$ cat src/rtl/pc_sequencer.sv
// Program counter owner for the 5-stage pipeline: picks the next fetch address from
// sequential, J/JAL, JR and taken-branch sources, and drives flushes and redirect bookkeeping.
//
// state   | meaning
// --------+---------------------------------------------------------------
// ST_BOOT | first cycle after reset; no fetch, pc holds, requests ignored
// ST_RUN  | normal fetch; next pc chosen by branch > jr > jump > stall > seq
module pc_sequencer #(
    parameter logic [31:0] RESET_PC  = 32'h0000_0000,
    parameter int          CNT_WIDTH = 16
) (
    input  logic                 clk,
    input  logic                 reset,
    input  logic                 stall,
    input  logic                 jump_req,
    input  logic [25:0]          jump_index,
    input  logic                 jr_req,
    input  logic [31:0]          jr_target,
    input  logic [31:0]          id_pc_plus4,
    input  logic                 branch_taken,
    input  logic [31:0]          branch_offset,
    input  logic [31:0]          ex_pc_plus4,
    output logic [31:0]          pc,
    output logic [31:0]          pc_plus4,
    output logic                 fetch_valid,
    output logic                 flush_if_id,
    output logic                 flush_id_ex,
    output logic [1:0]           redirect_src,
    output logic                 misalign_err,
    output logic [CNT_WIDTH-1:0] redirect_count
);

    typedef enum logic {
        ST_BOOT = 1'b0,
        ST_RUN  = 1'b1
    } state_t;

    localparam logic [1:0] SRC_SEQ    = 2'd0;
    localparam logic [1:0] SRC_JUMP   = 2'd1;
    localparam logic [1:0] SRC_JR     = 2'd2;
    localparam logic [1:0] SRC_BRANCH = 2'd3;

    state_t      state;
    state_t      state_next;
    logic [31:0] pc_next;
    logic [1:0]  src_next;
    logic        redirect;
    logic        misalign_set;

    logic [31:0] branch_target;
    logic [31:0] jump_target;
    logic [31:0] jr_aligned;

    assign pc_plus4      = pc + 32'd4;
    // Offset is a word count, so the shift drops its top two bits by design.
    assign branch_target = ex_pc_plus4 + {branch_offset[29:0], 2'b00};
    assign jump_target   = {id_pc_plus4[31:28], jump_index, 2'b00};
    assign jr_aligned    = {jr_target[31:2], 2'b00};

    always_comb begin
        state_next   = state;
        pc_next      = pc;
        src_next     = SRC_SEQ;
        redirect     = 1'b0;
        misalign_set = 1'b0;
        fetch_valid  = 1'b0;
        flush_if_id  = 1'b0;
        flush_id_ex  = 1'b0;

        if (!reset) begin
            case (state)
                ST_BOOT: begin
                    state_next = ST_RUN;
                end
                ST_RUN: begin
                    fetch_valid = 1'b1;
                    if (branch_taken) begin
                        pc_next     = branch_target;
                        src_next    = SRC_BRANCH;
                        redirect    = 1'b1;
                        flush_if_id = 1'b1;
                        flush_id_ex = 1'b1;
                    end else if (jr_req && !stall) begin
                        pc_next      = jr_aligned;
                        src_next     = SRC_JR;
                        redirect     = 1'b1;
                        flush_if_id  = 1'b1;
                        misalign_set = (jr_target[1:0] != 2'b00);
                    end else if (jump_req && !stall) begin
                        pc_next     = jump_target;
                        src_next    = SRC_JUMP;
                        redirect    = 1'b1;
                        flush_if_id = 1'b1;
                    end else if (!stall) begin
                        pc_next = pc_plus4;
                    end
                end
                default: begin
                    state_next = ST_BOOT;
                end
            endcase
        end
    end

    always_ff @(posedge clk) begin
        if (reset) begin
            state          <= ST_BOOT;
            pc             <= RESET_PC;
            redirect_src   <= SRC_SEQ;
            misalign_err   <= 1'b0;
            redirect_count <= '0;
        end else begin
            state        <= state_next;
            pc           <= pc_next;
            redirect_src <= src_next;
            if (misalign_set) begin
                misalign_err <= 1'b1;
            end
            if (redirect && (redirect_count != {CNT_WIDTH{1'b1}})) begin
                redirect_count <= redirect_count + {{(CNT_WIDTH-1){1'b0}}, 1'b1};
            end
        end
    end

endmodule
$ cat config.mk
export PLATFORM = ihp-sg13g2
export DESIGN_NAME = pc_sequencer
export DESIGN_NICKNAME = d
export VERILOG_FILES = /design/src/rtl/pc_sequencer.sv
export SDC_FILE = /design/constraint.sdc
export NUM_CORES = 1
export LEC_CHECK = 0
export ABC_AREA = 1
export CORE_MARGIN = 20
export CORE_UTILIZATION = 30
export CTS_BUF_LIST = sg13g2_buf_16
export DETAILED_ROUTE_END_ITERATION = 7
export DONT_BUFFER_PORTS = 1
export SLEW_MARGIN = 10
export SYNTH_ARGS = -nofsm -noshare
export SYNTH_HDL_FRONTEND = slang
export SYNTH_SLANG_ARGS = --single-unit
$ cat constraint.sdc
create_clock -name clk -period 7.5 [get_ports clk]
set_clock_uncertainty 0.05 [all_clocks]
set_input_delay 0.75 -clock clk [delete_from_list [all_inputs] [get_ports clk]]
set_output_delay 0.75 -clock clk [all_outputs]
set_load 0.05 [all_outputs]
# ---- Yosys cells after proc, flatten, opt, wreduce, memory -nomap -nowiden
# Cells that the tools add are included.
dict set report classes {
  bitwise_logic 1
  n_mux 21
  n_addsub 3
  n_reduce_logical 7
  div 0
  shift 0
  order_cmp 0
  eq_ne 2
  n_mul 0
}
# operator count
set op_table {}
lappend op_table {{$mux W32} 4}
lappend op_table {{$add A32 B3 Y32 const B} 1}
lappend op_table {{$add A32 B32 Y32} 1}
lappend op_table {{$add A16 B1 Y16 const B} 1}
lappend op_table {{$ne A16 B16 Y1 const B} 1}
lappend op_table {{$mux W1} 15}
lappend op_table {{$mux W2} 2}
lappend op_table {{$ne A4 B1 Y1 const B} 1}
lappend op_table {{$logic_and A1 B1 Y1} 3}
lappend op_table {{$reduce_and A2 Y1} 1}
lappend op_table {{$reduce_bool A2 Y1} 1}
lappend op_table {{$reduce_or A2 Y1} 1}
lappend op_table {{$logic_not A1 Y1} 1}
lappend op_table {{$not A1 Y1} 1}
dict set report totals {
  ff_bits 52
  mem_bits_ro 0
  out_inout_bits 86
  elab_cells 39
  mem_bits_rw 0
  latchBits 0
  mem_count 0
}

# ---- Logic depth before layout (Yosys ltp)
dict set report depth {
  depth_word 8
  mapped_depth 30
  depth_no_buf 30
}

# ---- Worst setup path after synthesis
# No wires, ideal clock.
dict set report synth_path {
  path_type {reg2out}
  startpoint {register pc[3]}
  endpoint {output port pc_plus4[31]}
  stages_incl_launch_ff 29
  n_path_buf 0
  arrival_ns 2.777
  setup_slack_ns 3.923
  path_cell_list {dfrbpq_1 -> nand2_2 -> inv_2 -> nand2_2 -> nor3_2 -> nand3_1 -> nor2_2 -> nand2_2 -> nor2_2 -> nand2_2 -> nor2_2 -> nand2_2 -> nor2_2 -> nand2_2 -> nor2_2 -> nand2_2 -> nor2_2 -> nand2_2 -> nor2_2 -> nand2_2 -> nor2_2 -> nand2_2 -> nor2b_2 -> nand2_2 -> nor2_2 -> nand2_2 -> nor2b_2 -> nand2_2 -> xnor2_1}
}
dict set report synth_via {
  elab_chain_len 1
}
# element line_no
set synth_rtl {}
lappend synth_rtl {{start: declaration} 23} ;# output logic [31:0] pc,
lappend synth_rtl {{start signal: assignment} 114} ;# pc <= pc_next;
lappend synth_rtl {{$add A32 B3 Y32} 54} ;# assign pc_plus4 = pc + 32'd4;
lappend synth_rtl {{end: declaration} 24} ;# output logic [31:0] pc_plus4,
# Every way passes these cells.

# ---- Final worst setup path
# Same ends and word-level chain as after synthesis.

==> impl_metrics.toml <==
[routing]
dr_total_vias = 4462
firstDrtPassIters = 4
wl_per_cell_um = 31.81
drtIter0Drc = 242
wirelength_um = 22710
drc = 0
antenna_left = 0
viasPerCell = 6.249

[placement]
pre_cts_ws_ps = 3390
gp_congestion = 0.5587
hpwlAfterDp_um = 19420
port_buffers = 0

[clock_network]
clk_path_buf_depth = 2
clock_latency_ps = 160
tritoncts = "built"
holdBufCountCts = 0
cts_sinks = 52
cts_resized = 0
cts_setup_buffers = 0
path_clk_slew_ps = 20
htreeDepth = 3
root_buffer = "buf_16"
cts-buffers-inserted = 9

[global_route]
antenna_found_initial = 0
grt_pass1_wl_um = 33160
grt_util_all_layers_pct = 7.158
grt_start_max_net_pins = 42
grt_pass1_vias = 4472
gr-total-overflow = 0

[floorplan]
nWellTaps = 0
coreArea_um2 = 25990
std_cell_rows = 42
die_w_um = 204.0
io_pins = 246
start_util_pct = 31.06
die_height_um = 204.0
die_area_um2 = 41630

[finish]
final_core_util_pct = 33.65
antenna-diode-count = 0
num-fill-cells = 1800
drive_gt1_share_pct = 5.042
fin_nets = 872
syn_to_final_growth_pct = 8.316

[timing]
period_minus_slack_ps = 4222
finalCritPeriodShare_pct = 56.29
tightest_slew_ps = 609.6
drv_slew = 0
fin_ws_ps = 3278
fmax_ghz = 0.2368
setup_viol = 0
relSlewSlack_pct = 75.69
drv_fanout = 0
hold_viol_final = 0
fin_setup_tns_ps = 0
rsz0062_at_grt = "false"

[setup_path]
critPathMostFrequentCell = "nand2_2"
worstPathMaxFanout = 4
cp.required_ps = 6700
crit_path_start = "pc[3]"
path_delay_family = "simple AND/OR/NAND/NOR gates"
crit_arrival_ps = 3420
critPathBufInv = 1
slowest_delay_ps = 400
startpoint_type = "flip-flop"
crit_slowest_cell = "xnor2_1"
critPathKind = "flip-flop to output port"
end_kind = "output port"
r2r-start = "pc[3]"

[yosys]
yosys_warnings = 1
syn_area_um2 = 8072
syn_inst = 656
yosys.area.top_type = "dfrbpq_1"
yosysTopAreaCellShare_pct = 31.56
synth.area.top_cells = "dfrbpq_1 (32%), a221oi_1 (9.4%), nand2_1 (8.9%)"
synth_cell_types = 30
ys_seq_elements = 52
avgSynthCellArea_um2 = 12.31
yosysSeqAreaShare_pct = 31.56

[power]
p_leak_nw = 1095
powerDensity_nw_per_um2 = 94.33
ir_worst_vdd_v = 0.0007015

[status]
outcome = "finished clean"

[hold_path]
hold_path.class = "flip-flop to flip-flop"
hp-start = "state"

[job]
maxCapViolations = 0
sequential cells by signal, summed over array words and instances, names as in the netlist:
name            flops
misalign_err        1
pc                 32
redirect_count     16
redirect_src        2
state               1
synth_stat cells:
cell type and instances:
tiehi 1, nor4_1 1, xnor2_1 28, nand4_1 2
nor2_2 9, a22oi_1 2, nor2b_2 2, nand3b_1 5
nand3_1 35, inv_1 91, buf_1 20, xor2_1 6
dfrbpq_1 52, a21o_1 30, nand2_1 99, nor3_1 15
buf_4 5, buf_8 3, nand2_2 13, and3_1 2
a21oi_1 44, and2_1 1, a221oi_1 52, inv_2 2
nor2b_1 14, nand2b_1 7, o21ai_1 29, nor3_2 1
nor2_1 77, or2_1 8
cell usage in the layout (no fill, tap or decap), types with 2 or more instances in the layout:
master    instances
a21o_1           30
a21oi_1          44
a221oi_1         52
a22oi_1           2
and3_1            2
buf_1            22
buf_16            9
dfrbpq_1         52
inv_1            95
inv_2             2
nand2_1          99
nand2_2          13
nand2b_1          7
nand3_1          35
nand3b_1          5
nand4_1           2
nor2_1           77
nor2_2            9
nor2b_1          14
nor2b_2           2
nor3_1           15
o21ai_1          29
or2_1             8
tiehi            52
xnor2_1          28
xor2_1            6
path summary, 6_finish.rpt:
path	endpoint	slack, ps	cells after the start
max reg2reg	pc[31]	3750	30
min	pc[1]	250	2
min reg2reg	pc[1]	250	2
max	pc_plus4[31]	3280	28
worst register-to-register path, delay by kind of cell (launching register included):
family / cells / stage delay, ps
AOI/OAI and AO/OA: 2 / 310
buffers and inverters: 1 / 50
and+or+nand+nor: 26 / 2430
DFF: 1 / 370
xor gates and xnor gates: 1 / 400
where the power goes:
part	internal [mW]	switching (mW)	total (mW)
registers	0.394	0.0376	0.432
clock network	0.176	0.0868	0.264
logic	0.0386	0.0904	0.129
metrics by stage:
step | area, um^2 | hold slack (ps) | instances | power (mW)
final | 8744 | 253.9 | 714 | 0.8248
after global routing | 8744 | 281.3 | 714 | 0.8573
after CTS | 8744 | 259.2 | 714 | 0.8322
after detailed placement | 8314 | 251.7 | 701 | 0.5650
after global placement | 8314 | 250.0 | 701 | 0.5632
after floorplan | 8442 | 237.8 | 707 | 0.5393
logic make-up after synthesis:
family / share of synthesized area (%)
simple gates: 29.80
compound gates: 22.54
buf+inv: 9.890
flops: 31.56
xor+xnor: 6.114
other cells: 0.08991
final cells by class:
cell class,count,area (um^2),area share (%)
Multi-Input combinational cell,482,4719,53.97
Sequential cell,52,2547,29.13
Tie cell,52,377.4,4.316
Clock inverter,4,21.77,0.2490
Clock buffer,9,408.2,4.669
Inverter,93,509.8,5.831
Timing Repair Buffer,22,159.7,1.826
per-layer routing:
layer / up-vias / share of wire, % / wire length [um] / GRT usage (%)
Metal2: 2067 / 51 / 11560 / 17.58
Metal1: 2303 / - / - / -
Metal4: 0 / 3.6 / 816 / 0
Metal3: 92 / 45 / 10330 / 11.70
Metal5: - / 0 / 0 / 0
No activity file was read; power rests on OpenSTA's default activity.
